--- src/rtl/mux21_arb_pkg.sv ---
// Shared state encoding and hold-counter width for the 2:1 round-robin arbiter.
package mux21_arb_pkg;

    typedef enum logic [1:0] {
        IDLE = 2'b00,
        G0   = 2'b01,
        G1   = 2'b10
    } state_t;

    localparam int HCNT_W = 8;

endpackage

--- src/rtl/mux21_arb_fsm.sv ---
// Round-robin grant FSM with per-grant burst limit; grants registered, one edge after request.
// Exposes next-state grants so the select register can switch on the same edge as the grants.
module mux21_arb_fsm
    import mux21_arb_pkg::*;
#(
    parameter int MAXHOLD = 4
) (
    input  logic clk,
    input  logic rst_n,
    input  logic req0,
    input  logic req1,
    output logic gnt0,
    output logic gnt1,
    output logic nxt_gnt0,
    output logic nxt_gnt1
);

    localparam logic [HCNT_W-1:0] HOLD_MAX  = HCNT_W'(MAXHOLD);
    localparam logic [HCNT_W-1:0] HOLD_LAST = HCNT_W'(MAXHOLD - 1);

    state_t              state;
    state_t              nxt_state;
    logic                last;
    logic                nxt_last;
    logic [HCNT_W-1:0]   hcnt;
    logic [HCNT_W-1:0]   nxt_hcnt;
    logic                entry;

    always_ff @(posedge clk or negedge rst_n) begin
        if (!rst_n) begin
            state <= IDLE;
            last  <= 1'b1;
            hcnt  <= '0;
        end else begin
            state <= nxt_state;
            last  <= nxt_last;
            hcnt  <= nxt_hcnt;
        end
    end

    always_comb begin
        nxt_state = state;
        unique case (state)
            IDLE: begin
                if (req0 && req1)  nxt_state = last ? G0 : G1;
                else if (req0)     nxt_state = G0;
                else if (req1)     nxt_state = G1;
            end
            G0: begin
                if (!req0)                          nxt_state = req1 ? G1 : IDLE;
                else if (req1 && hcnt >= HOLD_LAST) nxt_state = G1;
            end
            G1: begin
                if (!req1)                          nxt_state = req0 ? G0 : IDLE;
                else if (req0 && hcnt >= HOLD_LAST) nxt_state = G0;
            end
            default: nxt_state = IDLE;
        endcase
    end

    // Uncontended holders keep counting; the counter wraps instead of forcing a release.
    always_comb begin
        nxt_last = last;
        nxt_hcnt = hcnt;
        entry    = (nxt_state != state) && (nxt_state != IDLE);
        if (entry) begin
            nxt_last = (nxt_state == G1);
            nxt_hcnt = '0;
        end else if (state != IDLE) begin
            nxt_hcnt = (hcnt >= HOLD_MAX) ? '0 : hcnt + 1'b1;
        end
    end

    assign gnt0     = (state == G0);
    assign gnt1     = (state == G1);
    assign nxt_gnt0 = (nxt_state == G0);
    assign nxt_gnt1 = (nxt_state == G1);

endmodule

--- src/rtl/mux21_arb.sv ---
// Arbitrated 2:1 mux: GNT/SD one edge after request, Z/ZV one edge after grant.
// Sources are held off by withholding grant; Z holds its value while no grant is active.
module mux21_arb
    import mux21_arb_pkg::*;
#(
    parameter int WIDTH   = 8,
    parameter int MAXHOLD = 4
) (
    input  logic             CK,
    input  logic             CDN,
    input  logic             REQ0,
    input  logic             REQ1,
    input  logic [WIDTH-1:0] D0,
    input  logic [WIDTH-1:0] D1,
    output logic             GNT0,
    output logic             GNT1,
    output logic             SD,
    output logic [WIDTH-1:0] Z,
    output logic             ZV
);

    logic nxt_gnt0;
    logic nxt_gnt1;

    mux21_arb_fsm #(.MAXHOLD(MAXHOLD)) u_fsm (
        .clk      (CK),
        .rst_n    (CDN),
        .req0     (REQ0),
        .req1     (REQ1),
        .gnt0     (GNT0),
        .gnt1     (GNT1),
        .nxt_gnt0 (nxt_gnt0),
        .nxt_gnt1 (nxt_gnt1)
    );

    // SD follows the incoming grant so it flips on the same edge as GNT; it holds through IDLE.
    always_ff @(posedge CK or negedge CDN) begin
        if (!CDN) begin
            SD <= 1'b0;
            Z  <= '0;
            ZV <= 1'b0;
        end else begin
            if (nxt_gnt0)      SD <= 1'b0;
            else if (nxt_gnt1) SD <= 1'b1;
            ZV <= GNT0 | GNT1;
            if (GNT0 | GNT1) Z <= SD ? D1 : D0;
        end
    end

endmodule
--- config.mk ---
export PLATFORM = ihp-sg13g2
export DESIGN_NAME = mux21_arb
export DESIGN_NICKNAME = d
export VERILOG_FILES = /design/src/rtl/mux21_arb_pkg.sv /design/src/rtl/mux21_arb_fsm.sv /design/src/rtl/mux21_arb.sv
export SDC_FILE = /design/constraint.sdc
export NUM_CORES = 1
export LEC_CHECK = 0
export BUFFER_PORTS_ARGS = -buffer_cell sg13g2_buf_2
export CORE_MARGIN = 35
export CORE_UTILIZATION = 35
export CTS_BUF_LIST = sg13g2_buf_2 sg13g2_buf_4 sg13g2_buf_8
export CTS_CLUSTER_SIZE = 5
export DETAILED_ROUTE_END_ITERATION = 6
export SLEW_MARGIN = 30
export SYNTH_ARGS = -nofsm -noshare
export SYNTH_HDL_FRONTEND = slang
export SYNTH_SLANG_ARGS = --single-unit
--- constraint.sdc ---
create_clock -name CK -period 1.12 [get_ports CK]
set_input_delay 0.224 -clock CK [delete_from_list [all_inputs] [get_ports CK]]
set_output_delay 0.224 -clock CK [all_outputs]
set_load 0.02 [all_outputs]
* Yosys cells after proc, flatten, opt, wreduce, memory -nomap -nowiden
Cells that the tools add are included. Widths: inputs -> output; s select.
Storage, ports and cells: bits in registers 21, bits in latches 0, RAM bits 0, memory bits (read-only) 0, input port bits 20, word-level logic and storage cells 41, memories 0
Cells by class: add/sub/neg operators 1, $mul 0, divide/modulo/power cells 0, $lt $le $gt $ge 2, equal/unequal tests 5, shifts and indexed selects 0, mux-type cells 17, bitwise operators 1, reduce and logical (&&, ||, !) cells 9
Operator list (number):
- $mux 8 | 4
- $mux 2 | 9
- $add 8x1->8 const B | 1
- $ge 8x2->1 const B | 1
- $ge 8x3->1 const B | 1
- $reduce_bool 2->1 | 4
- $pmux 2 s3 | 1
- $eq 2x1->1 const B | 2
- $eq 2x2->1 const B | 2
- $logic_and 1x1->1 | 4
- $mux 1 | 3
- $logic_not 2->1 | 1
- $ne 2x2->1 | 1
- $or 1x1->1 | 1

* Logic depth before layout (Yosys ltp)
Gate-level depths: netlist of run 1.
depth in word-level cells 8, mapped depth 8

* Modules after synthesis
From an unflattened synthesis of run 1, not the netlist that was laid out.
Second synthesis, totals: cells, all modules 84, area total of the unflattened synthesis 1563.9 µm²
Modules (own cells, without submodules):
- mux21_arb | instances 1, cells each 31, area each 834.6 µm², seq. area each 489.9 µm²
- mux21_arb_fsm | instances 1, cells each 53, area each 729.3 µm², seq. area each 293.9 µm²

* Worst setup path after synthesis of run 1
Ideal clock, no wire load.
path kind reg-to-reg, from reg u_fsm.state[1], to reg Z[7], setup time 0.123 ns, arrival time 0.907 ns, required time 0.997 ns, path slack 0.090 ns, cell stages (with the launch flop) 9, path buffers 3, period minus slack after synthesis 1.030 ns, path through dfrbpq_1 > buf_8 > inv_1 > nor2_1 > or2_1 > buf_4 > buf_4 > nor2_1 > a21oi_1
On the way: cells in the longest elaborated chain, start to end 2, elaborated cells on any way between the ends 3, those cells by class eq/ne (2); bitwise (1)
RTL lines:
- start, declared | RTL line mux21_arb_fsm.sv:21 | state_t state;
- start signal, assigned | RTL line mux21_arb_fsm.sv:35 | state <= nxt_state;
- $eq 2x2->1 | RTL line mux21_arb_fsm.sv:75 | assign gnt1 = (state == G1);
- named net GNT1 | RTL line mux21_arb.sv:16 | output logic GNT1,
- $or 1x1->1 | RTL line mux21_arb.sv:46 | if (GNT0 | GNT1) Z <= SD ? D1 : D0;
- end signal, assigned | RTL line mux21_arb.sv:46
- end, declared | RTL line mux21_arb.sv:18 | output logic [WIDTH-1:0] Z,
The timed path passes the listed nets, and every way through them passes these cells. A chain may end at the register's enable or synchronous reset.

* Worst setup path after layout of run 1
from reg u_fsm.hcnt[0], to reg SD
On the way: cells in the longest elaborated chain, start to end 7, elaborated cells on any way between the ends 12, those cells by class order compare (1); eq/ne (2); mux (6); reduce/logical (3)
RTL lines:
- start, declared | RTL line mux21_arb_fsm.sv:25 | logic [HCNT_W-1:0] hcnt;
- start signal, assigned | RTL line mux21_arb_fsm.sv:37 | hcnt <= nxt_hcnt;
- $ge 8x2->1 (*) | RTL line mux21_arb_fsm.sv:51, mux21_arb_fsm.sv:55
- $logic_and 1x1->1 (on tied branches) | RTL line mux21_arb_fsm.sv:55, mux21_arb_fsm.sv:51
- $mux 2 (on tied branches) | RTL line mux21_arb_fsm.sv:55, mux21_arb_fsm.sv:51
- $mux 2 (on tied branches) | RTL line mux21_arb_fsm.sv:54, mux21_arb_fsm.sv:50
- $pmux 2 s3 (*) | RTL line mux21_arb_fsm.sv:43 | unique case (state)
- $eq 2x1->1 / $eq 2x2->1 (equally long branches) | RTL line mux21_arb_fsm.sv:76, mux21_arb_fsm.sv:77
- $mux 1 / $reduce_bool 2->1 (equally long branches)
- end signal, assigned | RTL line mux21_arb.sv:39 | SD <= 1'b0;
- end signal, assigned | RTL line mux21_arb.sv:43 | if (nxt_gnt0) SD <= 1'b0;
- end signal, assigned | RTL line mux21_arb.sv:44 | else if (nxt_gnt1) SD <= 1'b1;
- end, declared | RTL line mux21_arb.sv:17 | output logic SD,
Mark *: on every way between the ends. The rest lies on a longest branch, timed or not.

==> impl_summary.txt, run 1 <==
----------------------------------------------------
[Setup path]
  Crit-path max FO ... 5
  Maximum single-stage delay on the critical path ... 220 ps
  Crit-path slowest cell ... sg13g2_dfrbpq_1
  Launching instance or port of the critical path ... u_fsm.hcnt[0]
  Data required time at the worst endpoint ... 1180 ps
  Setup Crit Path Kind ... flop to flop
  End point of the critical path ... SD
  Worst setup slack for register-to-register paths ... 80 ps
  Worst Path Arrival ... 1090 ps
  Kind of end point of the critical path ... flop
  Critical Path Most Common Cell ... sg13g2_a21o_1
  Critical path launch point type ... flop
  Worst reg-to-reg path cell count ... 6
  Critical R2R Capture ... SD
  Source of the worst register-to-register timing path ... u_fsm.hcnt[0]
  Cells along the critical path ... a21oi_2 -> buf_2 -> mux2_2 -> a21o_1 -> a21o_1 -> a21oi_1

[CTS]
  Worst skew pair latency ... 180 ps
  Root buffer cell ... sg13g2_buf_2
  Clock transition at path regs ... 50 ps
  CTS tree ... built
  Bufs on Longest Clock Path ... 2
  Clock buffers created by TritonCTS ... 5
  Deepest level of the CTS H-tree ... 2
  Clock net sink count ... 16

[Final layout]
  Area growth syn-to-layout ... 22.3%
  Most frequent cells in the layout ... 39 x sg13g2_buf_2, 23 x sg13g2_a21oi_1, 15 x sg13g2_dfrbpq_1, 11 x sg13g2_nor2_1, 9 x sg13g2_buf_1
  Number of antenna cells inserted ... 0
  Fraction of layout cells with a size suffix above 1 ... 0.299
  Final nets ... 166
  Area of combinational cells with multiple inputs ... 653 sq um
  Most frequent standard cell in the layout excluding fill and tap cells ... sg13g2_buf_2
  Area taken by flip-flops and latches ... 786 sq um
  FILL cells ... 265

[STA]
  Final clock period utilization by the worst path ... 0.925
  Number of max-fanout violations in the final report ... 0
  Worst setup margin ... 84.1 ps
  Final-report max-slew violation count ... 0
  Timing-limited maximum frequency ... 965 MHz
  Final Hold Viols ... 0
  Tightest Pin Transition ... 254 ps
  RSZ-0062 raised after global routing ... false
  Final-layout worst hold slack ... 211 ps
  Fin Setup TNS ... 0 ps
  Time the worst path needs with I/O delays and setup ... 1040 ps
  Max Clock Skew ... 3.93 ps
  Worst slew slack as a fraction of its limit ... 0.899
  Endpoints failing setup ... 0

[Logic synthesis]
  Largest family of logic cells by synthesized area ... compound AO/OA/AOI/OAI gates
  Compound-gate portion of the synthesized area ... 0.237
  Xor/xnor share of the synthesized area ... 0
  Area share of and/or/nand/nor cells after synthesis ... 0.169
  Mean instance size in the synthesized netlist ... 15.4 sq um
  Synth warnings ... 1
  Synthesized net count ... 121
  Mapped Area ... 1560 sq um
  Post-Synthesis Cells ... 101
  Distinct cell type count after synthesis ... 21
  Sequential element share of the synthesized area ... 0.502
  Register bit count reported by yosys ... 16
  Portion of netlist area occupied by mux cells ... 0.0128

[Route]
  Total wirelength of the detailed-routed design ... 3.56 mm
  DR pass1 iterations ... 4
  Vias per std cell ... 5.37
  Vias after detailed routing ... 773
  Routed WL per cell ... 24.7 microns
  Number of DRC violations after detailed routing ... 0
  Starting DRC count in detailed routing ... 58
  Number of antenna-violating nets in the routed design ... 0

[Global route]
  Global-route wire length before repair ... 5.14 mm
  Antenna violations before repair ... 0
  Overall routing resource usage ... 0.0264
  Via count of the first global-routing pass ... 777
  Largest net degree at the start of global routing ... 9
  Total global routing overflow ... 0

[Floorplanning]
  Floorplan row count ... 16
  Placeable core region ... 4040 sq um
  Initial core utilization ... 0.387
  Number of well taps ... 0
  Number of I/O pins ... 32
  Die X-Extent ... 137 microns
  Area of the die ... 18700 sq um
  Vertical extent of the die ... 137 microns

[Placed design]
  Post-placement setup slack ... 8.49 ps
  Global placer's final weighted congestion ... 0.469
  PortBufs ... 31
  Dpl hpwl ... 3.00 mm

[Status]
  Result of the run ... finished clean

[Pwr]
  Areal power density over the cells ... 1090 nW/um^2
  VDD IR-drop max ... 12.0 mV
  Pleak ... 0.138 uW

[Min path]
  Hold Path Class ... input port to flop

[Job]
  MaxCap Viol Count ... 0

----------------------------------------------------
## layer usage
metal	vias to the layer above	wire [microns]	GRT usage
Metal5	-	0	0
Metal3	16	1250	0.0365
Metal4	0	48	0
Metal1	441	-	-
Metal2	316	2260	0.0731
## worst max-delay path, delay by kind of cell (launching register included)
kind,cells,cell delay (ps)
flops,1,220
buf+inv,1,110
mux,1,180
compound gates,4,400
## worst min-delay path by stage
stage / startpoint / endpoint / slack, ps / cells past startpoint
after global placement: Z[7] / Z[7] / 290 / 2
after global routing: REQ1 / u_fsm.last / 210 / 2
after detailed placement: Z[5] / Z[5] / 290 / 2
after CTS: REQ1 / u_fsm.last / 210 / 2
after floorplan: u_fsm.hcnt[2] / u_fsm.hcnt[2] / 280 / 2
final: REQ1 / u_fsm.last / 210 / 2
## through the flow
| step | utilization | std cells | area (sq um) | total power, uW |
|---|---|---|---|---|
| after floorplan | - | 101 | 1560 | 1640 |
| after global placement | 0.455 | 136 | 1840 | 1880 |
| after detailed placement | 0.455 | 136 | 1840 | 1900 |
| after CTS | 0.466 | 141 | 1880 | 2100 |
| after global routing | 0.473 | 144 | 1910 | 2230 |
| final | 0.473 | 144 | 1910 | 2090 |
## report_power, final
group	switching [uW]	internal (uW)
logic	408	300
registers	98.7	1080
clock network	117	88.1
## synthesized netlist by cell type
master / count / area, sq um
sg13g2_dfrbpq_1: 16 / 784
sg13g2_or2_1: 1 / 9.07
sg13g2_inv_1: 9 / 49.0
sg13g2_buf_8: 1 / 23.6
sg13g2_buf_1: 1 / 7.26
sg13g2_nand2_1: 5 / 36.3
sg13g2_and2_1: 8 / 72.6
sg13g2_buf_4: 3 / 43.5
sg13g2_nand3_1: 1 / 9.07
sg13g2_nor2_1: 11 / 79.8
sg13g2_nand2b_1: 3 / 27.2
sg13g2_nor3_1: 1 / 9.07
sg13g2_nor4_1: 1 / 10.9
sg13g2_o21ai_1: 8 / 72.6
sg13g2_a21o_1: 3 / 38.1
sg13g2_a22oi_1: 2 / 21.7
sg13g2_a21oi_2: 1 / 14.5
sg13g2_a21oi_1: 23 / 209
sg13g2_nor2b_1: 1 / 9.07
sg13g2_a221oi_1: 1 / 14.5
sg13g2_mux2_2: 1 / 20.0
## kinds of logic after synthesis
group / Yosys count
compound gates: 38
buf+inv: 14
flops: 16
mux: 1
simple gates: 32
## sequential cells by signal, summed over array words and instances, names as in the netlist
| register | cells |
|---|---|
| u_fsm.hcnt | 3 |
| u_fsm.state | 2 |
| Z | 8 |
| SD | 1 |
| u_fsm.last | 1 |
| ZV | 1 |
## repair_timing
action,in CTS,in global routing
hold buffers,0,0
setup buffers,0,3
setup endpoints to repair,0,5
gates resized for setup,0,2
## area by class of cell
class / instances / share of cell area
repair buffers: 43 / 0.196
multi-input cells: 71 / 0.342
flip-flops and latches: 16 / 0.412
inverters: 9 / 0.0266
clock buffers: 5 / 0.0238
Note: power is estimated with default switching activity, not from simulation.
==> run 2, diff against run 1 <==
Settings changed: CORE_AREA set to 35 35 98 101, CORE_MARGIN 35 to not set, CORE_UTILIZATION 35 to not set, DIE_AREA set to 0 0 133 136, PLACE_DENSITY set to 0.67.
==> run 2 against run 1 <==
  * Worst hold slack improved by 1.6 ps
  * Die area fell by 3.3%
  * Setup slack worse by 10 ps
  * Fmax decreased by 0.96%
  * Critical endpoint unchanged
  * Highest routed layer unchanged
  * First-iteration DRC count increased by 16%
  * Critical path type unchanged
  * Non-clock buffer count is the same
==> impl_summary.txt, run 2 (synthesis gave the netlist of run 1 again) <==
----------------------------------------------------
[Final layout]
  Area of combinational cells with multiple inputs ... 655 sq um
  Non-Filler Instances ... 144
  FILL cells ... 229
  Largest Register ... Z
  Most frequent cells in the layout ... 36 x sg13g2_buf_2, 23 x sg13g2_a21oi_1, 16 x sg13g2_dfrbpq_1, 11 x sg13g2_nor2_1, 10 x sg13g2_buf_1
  Number of antenna cells inserted ... 0
  Number of flip-flops under the largest register name ... 8
  Most frequent standard cell in the layout excluding fill and tap cells ... sg13g2_buf_2
  Fraction of layout cells with a size suffix above 1 ... 0.285
  Area growth syn-to-layout ... 24.0%
  Area taken by flip-flops and latches ... 784 sq um
  Final nets ... 166
  Registers with the highest flip-flop counts ... Z x8, u_fsm.hcnt x3, u_fsm.state x2

[Floorplanning]
  Placeable core region ... 3800 sq um
  Initial core utilization ... 0.410
  Floorplan row count ... 16
  Number of well taps ... 0
  Vertical extent of the die ... 136 microns
  Area of the die ... 18100 sq um
  Number of I/O pins ... 32
  Die X-Extent ... 133 microns

[Global route]
  Largest net degree at the start of global routing ... 9
  Overall routing resource usage ... 0.0279
  Total global routing overflow ... 0
  Antenna violations before repair ... 0
  Global-route wire length before repair ... 5.36 mm
  Via count of the first global-routing pass ... 808

[STA]
  Endpoints failing setup ... 0
  Timing-limited maximum frequency ... 956 MHz
  RSZ-0062 raised after global routing ... false
  Tightest Pin Transition ... 212 ps
  Time the worst path needs with I/O delays and setup ... 1050 ps
  Fin Setup TNS ... 0 ps
  Max Clock Skew ... 6.32 ps
  Final clock period utilization by the worst path ... 0.934
  Final-report max-slew violation count ... 0
  Final Hold Viols ... 0
  Worst slew slack as a fraction of its limit ... 0.916
  Number of max-fanout violations in the final report ... 0

[Route]
  Vias per std cell ... 5.46
  Number of DRC violations after detailed routing ... 0
  Routed WL per cell ... 25.2 microns
  Total wirelength of the detailed-routed design ... 3.64 mm
  Number of antenna-violating nets in the routed design ... 0
  Vias after detailed routing ... 786
  Starting DRC count in detailed routing ... 67
  DR pass1 iterations ... 4

[Placed design]
  Dpl hpwl ... 3.12 mm
  PortBufs ... 31
  Global placer's final weighted congestion ... 0.477
  Number of placed cells counting well taps ... 137

[Setup path]
  Crit-path max FO ... 5
  Critical path launch point type ... flop
  Setup Crit Path Kind ... flop to flop
  Critical Path Most Common Cell ... sg13g2_a21o_1
  Crit-path slowest cell ... sg13g2_dfrbpq_1
  Data required time at the worst endpoint ... 1180 ps
  Buffers plus inverters on the worst setup path ... 1
  Maximum single-stage delay on the critical path ... 220 ps
  Delay-heaviest family, CP ... compound AO/OA/AOI/OAI gates
  Worst Path Arrival ... 1100 ps
  Cells along the critical path ... a21oi_2 -> buf_8 -> mux2_2 -> a21o_1 -> a21o_1 -> a21oi_1
  Kind of end point of the critical path ... flop

[CTS]
  Clock transition at path regs ... 50 ps
  Clock net sink count ... 16
  Deepest level of the CTS H-tree ... 2
  CTS tree ... built
  Worst skew pair latency ... 180 ps
  Bufs on Longest Clock Path ... 2
  Clock buffers created by TritonCTS ... 5
  Root buffer cell ... sg13g2_buf_2

[Job]
  MaxCap Viol Count ... 0

[Pwr]
  Areal power density over the cells ... 1100 nW/um^2
  Pleak ... 0.126 uW
  VDD IR-drop max ... 5.99 mV

[Min path]
  Hold Path Class ... input port to flop

[Status]
  Result of the run ... finished clean

----------------------------------------------------
-- run 2: where the power goes --
group          switching (uW)  internal (uW)  total, uW
clock                     116           88.0        204
sequential                102           1080       1180
combinational             421            330        752
-- run 2: final timing paths --
check	start	to	slack (ps)	depth (start not counted)
setup reg to reg	u_fsm.hcnt[0]	SD	70	6
max in group asynchronous	CDN	u_fsm.hcnt[1]	590	2
min in group asynchronous	CDN	Z[0]	250	1
setup / recovery	u_fsm.hcnt[0]	SD	70	6
hold / removal	REQ1	u_fsm.last	210	2
hold reg to reg	Z[3]	Z[3]	310	2
-- run 2: cell type report --
type                    instances  share of cell area
repair buffers                 43               0.207
multi-input cells              71               0.339
flip-flops and latches         16               0.405
clock buffers                   5              0.0235
inverters                       9              0.0253
-- run 2: per-stage QoR --
step / total power [uW] / util / hold WS (ps) / worst slack (ps) / cell area (sq um)
after floorplan: 1640 / - / 281 / 89.7 / 1560
after global placement: 1910 / 0.488 / 291 / 70.6 / 1860
after detailed placement: 1930 / 0.488 / 295 / 21.0 / 1860
after CTS: 2140 / 0.500 / 207 / 37.2 / 1900
after global routing: 2270 / 0.509 / 204 / 6.89 / 1930
final: 2130 / 0.509 / 213 / 74.0 / 1930
-- run 2: routing by layer --
layer	track usage	up-vias	routed length, microns
Metal5	0	-	0
Metal2	0.0758	333	2220
Metal4	0	0	12
Metal3	0.0403	10	1410
Metal1	-	443	-
-- run 2: repair_timing --
| item | 4_1_cts | 5_1_grt |
|---|---|---|
| hold buffers | 0 | 0 |
| setup endpoints to repair | 0 | 8 |
| setup buffers | 0 | 2 |
| resized for setup | 0 | 1 |
-- run 2: worst register-to-register path, stage by stage (launching register included) --
cell and delay [ps]:
sg13g2_dfrbpq_1 220, sg13g2_a21oi_2 110, sg13g2_buf_8 100, sg13g2_mux2_2 170, sg13g2_a21o_1 110, sg13g2_a21o_1 130, sg13g2_a21oi_1 70
==> run 3, diff against run 2 <==
Settings changed: ABC_AREA set to 1, PLACE_DENSITY 0.67 to 0.69.
==> run 3 against run 2 <==
  * Wire length grew 8.8%
  * Sequential power rose by 7%
  * Clock power grew 3%
  * Sequential share of layout area down 1.8 points
  * Setup slack lost 2.5 ps
  * Global-route usage increased by 0.18 points
  * Critical path type unchanged
  * Largest power group unchanged
==> impl_summary.txt, run 3 <==
----------------------------------------------------
[Pwr]
  VDD IR-drop max ... 12.8 mV
  Share of power burned in the clock network ... 0.083
  Pleak ... 0.122 uW
  Logic gate share of total power ... 0.418
  Switching power total ... 878 uW
  Switching portion of total power ... 0.348
  Cell-internal power ... 1640 uW
  Flop pwr share ... 0.499
  Overall power after layout ... 2520 uW
  Areal power density over the cells ... 1240 nW/um^2

[Placed design]
  Post-place instance area ... 1970 sq um
  PortBufs ... 31
  Dpl hpwl ... 3.29 mm
  Global placer's final weighted congestion ... 0.502
  Number of placed cells counting well taps ... 158
  Post-placement setup slack ... 27.6 ps

[Global route]
  Via count of the first global-routing pass ... 880
  Overall routing resource usage ... 0.0297
  Antenna violations before repair ... 0
  Total global routing overflow ... 0
  Global-route wire length before repair ... 5.78 mm
  Largest net degree at the start of global routing ... 9

[CTS]
  Post-cts gate resize count ... 0
  Post-CTS setup buffers ... 0
  Clock buffers created by TritonCTS ... 5
  CTS tree ... built
  Bufs on Longest Clock Path ... 2
  Hold-fix buffers, CTS ... 0
  Worst skew pair latency ... 180 ps
  Clock net sink count ... 16
  Clock transition at path regs ... 50 ps
  Deepest level of the CTS H-tree ... 2
  Root buffer cell ... sg13g2_buf_2

[Route]
  Routed WL per cell ... 24.3 microns
  Starting DRC count in detailed routing ... 86
  Vias per std cell ... 5.46
  Number of DRC violations after detailed routing ... 0
  Total wirelength of the detailed-routed design ... 3.96 mm
  DR pass1 iterations ... 4
  Number of antenna-violating nets in the routed design ... 0
  Vias after detailed routing ... 890

[Min path]
  Hold Path Class ... input port to asynchronous set/reset pin

[Logic synthesis]
  Distinct cell type count after synthesis ... 17
  Most used flip-flop cell after synthesis ... sg13g2_dfrbpq_1
  Library cell with the largest summed area after synthesis ... sg13g2_dfrbpq_1
  Mapped Area ... 1660 sq um
  Post-Synthesis Cells ... 124
  Mean instance size in the synthesized netlist ... 13.4 sq um
  Yosys top cell area share ... 0.472
  Synth warnings ... 1
  Register bit count reported by yosys ... 16
  Sequential element share of the synthesized area ... 0.472
  Commonest cells in the synthesized netlist ... 23 x sg13g2_nand2_1, 23 x sg13g2_nor2_1, 16 x sg13g2_dfrbpq_1
  Synthesized net count ... 144
  Top cells by area in the synthesized netlist ... sg13g2_dfrbpq_1 47%, sg13g2_nand2_1 10%, sg13g2_nor2_1 10%

[STA]
  Number of max-fanout violations in the final report ... 0
  Endpoints failing setup ... 0
  Final clock period utilization by the worst path ... 0.936
  Worst slew slack as a fraction of its limit ... 0.911
  Timing-limited maximum frequency ... 954 MHz
  Time the worst path needs with I/O delays and setup ... 1050 ps
  Worst setup margin ... 71.5 ps
  Tightest Pin Transition ... 222 ps
  Final Hold Viols ... 0
  Max Clock Skew ... 7.22 ps
  Final-report max-slew violation count ... 0

[Setup path]
  Kind of end point of the critical path ... flop
  Critical path launch point type ... flop
  Maximum single-stage delay on the critical path ... 250 ps
  Crit-path slowest cell ... sg13g2_dfrbpq_1
  Crit-path max FO ... 6
  Critical Path Most Common Cell ... sg13g2_nand2_1
  Delay-heaviest family, CP ... simple AND/OR/NAND/NOR gates
  Worst Path Arrival ... 1120 ps
  Data required time at the worst endpoint ... 1190 ps
  Setup Crit Path Kind ... flop to flop
  Cells along the critical path ... nand2_1 -> nand2_1 -> nor2_1 -> nand2_2 -> nand3_1 -> nor2_2 -> nor2_1 -> nand2_1 -> nand2_1
  Buffers plus inverters on the worst setup path ... 0

[Floorplanning]
  Initial core utilization ... 0.437
  Die X-Extent ... 133 microns
  Number of well taps ... 0
  Floorplan row count ... 16
  Vertical extent of the die ... 136 microns
  Placeable core region ... 3800 sq um
  Area of the die ... 18100 sq um
  Number of I/O pins ... 32

[Final layout]
  Largest Register ... Z
  Number of antenna cells inserted ... 0
  Non-Filler Instances ... 163
  Area growth syn-to-layout ... 22.1%
  Number of flip-flops under the largest register name ... 8
  Summed area of non-filler cells in the final layout ... 2030 sq um
  Most frequent cells in the layout ... 36 x sg13g2_buf_2, 23 x sg13g2_nand2_1, 22 x sg13g2_nor2_1, 15 x sg13g2_dfrbpq_1, 13 x sg13g2_a21oi_1
  Most frequent standard cell in the layout excluding fill and tap cells ... sg13g2_buf_2
  Final nets ... 185
  Fraction of layout cells with a size suffix above 1 ... 0.301
  Registers with the highest flip-flop counts ... Z x8, u_fsm.hcnt x3, u_fsm.state x2

[Status]
  Result of the run ... finished clean

[Job]
  MaxCap Viol Count ... 0

----------------------------------------------------
run 3: cell count changes in the layout (fill, tap and decap cells not counted), moves of 4 or more:
cell and delta:
sg13g2_nand2b_1 +6, sg13g2_nand2_1 +18, sg13g2_and2_1 -8, sg13g2_nor2_1 +11, sg13g2_a21oi_1 -10, sg13g2_nand2_2 +4, sg13g2_nand3_1 +4, sg13g2_buf_1 -4
run 3: final timing paths:
kind	start	to	slack, ps	depth (start not counted)
worst max-delay path	u_fsm.state[0]	u_fsm.hcnt[0]	70	9
min in group CK	D0[4]	Z[4]	260	3
max in group asynchronous	CDN	Z[4]	620	2
worst max register to register	u_fsm.state[0]	u_fsm.hcnt[0]	70	9
worst min-delay path	CDN	Z[0]	210	1
worst min register to register	Z[0]	Z[0]	310	2
run 3: cell type report:
class | instances | area [sq um]
clock buffers | 5 | 45.4
flip-flops and latches | 16 | 786
repair buffers | 38 | 348
multi-input cells | 93 | 784
fillers | 219 | 1770
inverters | 11 | 65.3
run 3: worst register-to-register path, delay by kind of cell, from the launching register on:
family	cells	stage delay [ps]
simple gates	9	680
flops	1	250
run 3: per-stage QoR:
stage | util | hold WS [ps] | TNS [ps]
2_1_floorplan | - | 290 | 0
3_3_place_gp | 0.519 | 292 | 0
3_5_place_dp | 0.519 | 297 | 0
4_1_cts | 0.531 | 199 | 0
5_1_grt | 0.533 | 191 | -53.5
6_report | 0.533 | 210 | 0
run 3: metal layers:
| layer | routed length (microns) | track usage | part of all wire |
|---|---|---|---|
| Metal2 | 2370 | 0.0824 | 0.60 |
| Metal3 | 1550 | 0.0414 | 0.39 |
| Metal4 | 34 | 0 | 0.0086 |
| Metal5 | 0 | 0 | 0 |
run 3: cells by family (layout without fill, tap and decap cells):
group           after synthesis  count (layout)  share of synthesized area
compound gates               23              23                      0.128
buf+inv                      15              54                     0.0622
flops                        16              16                      0.472
simple gates                 70              70                      0.338
run 3: power groups by stage:
stage	Sequential, uW	Combinational, uW	Clock, uW
floorplan	1320	609	0
detailed placement	1260	1060	0
global placement	1260	1030	0
CTS	1250	1060	218
global route	1280	1180	233
finish	1260	1050	210
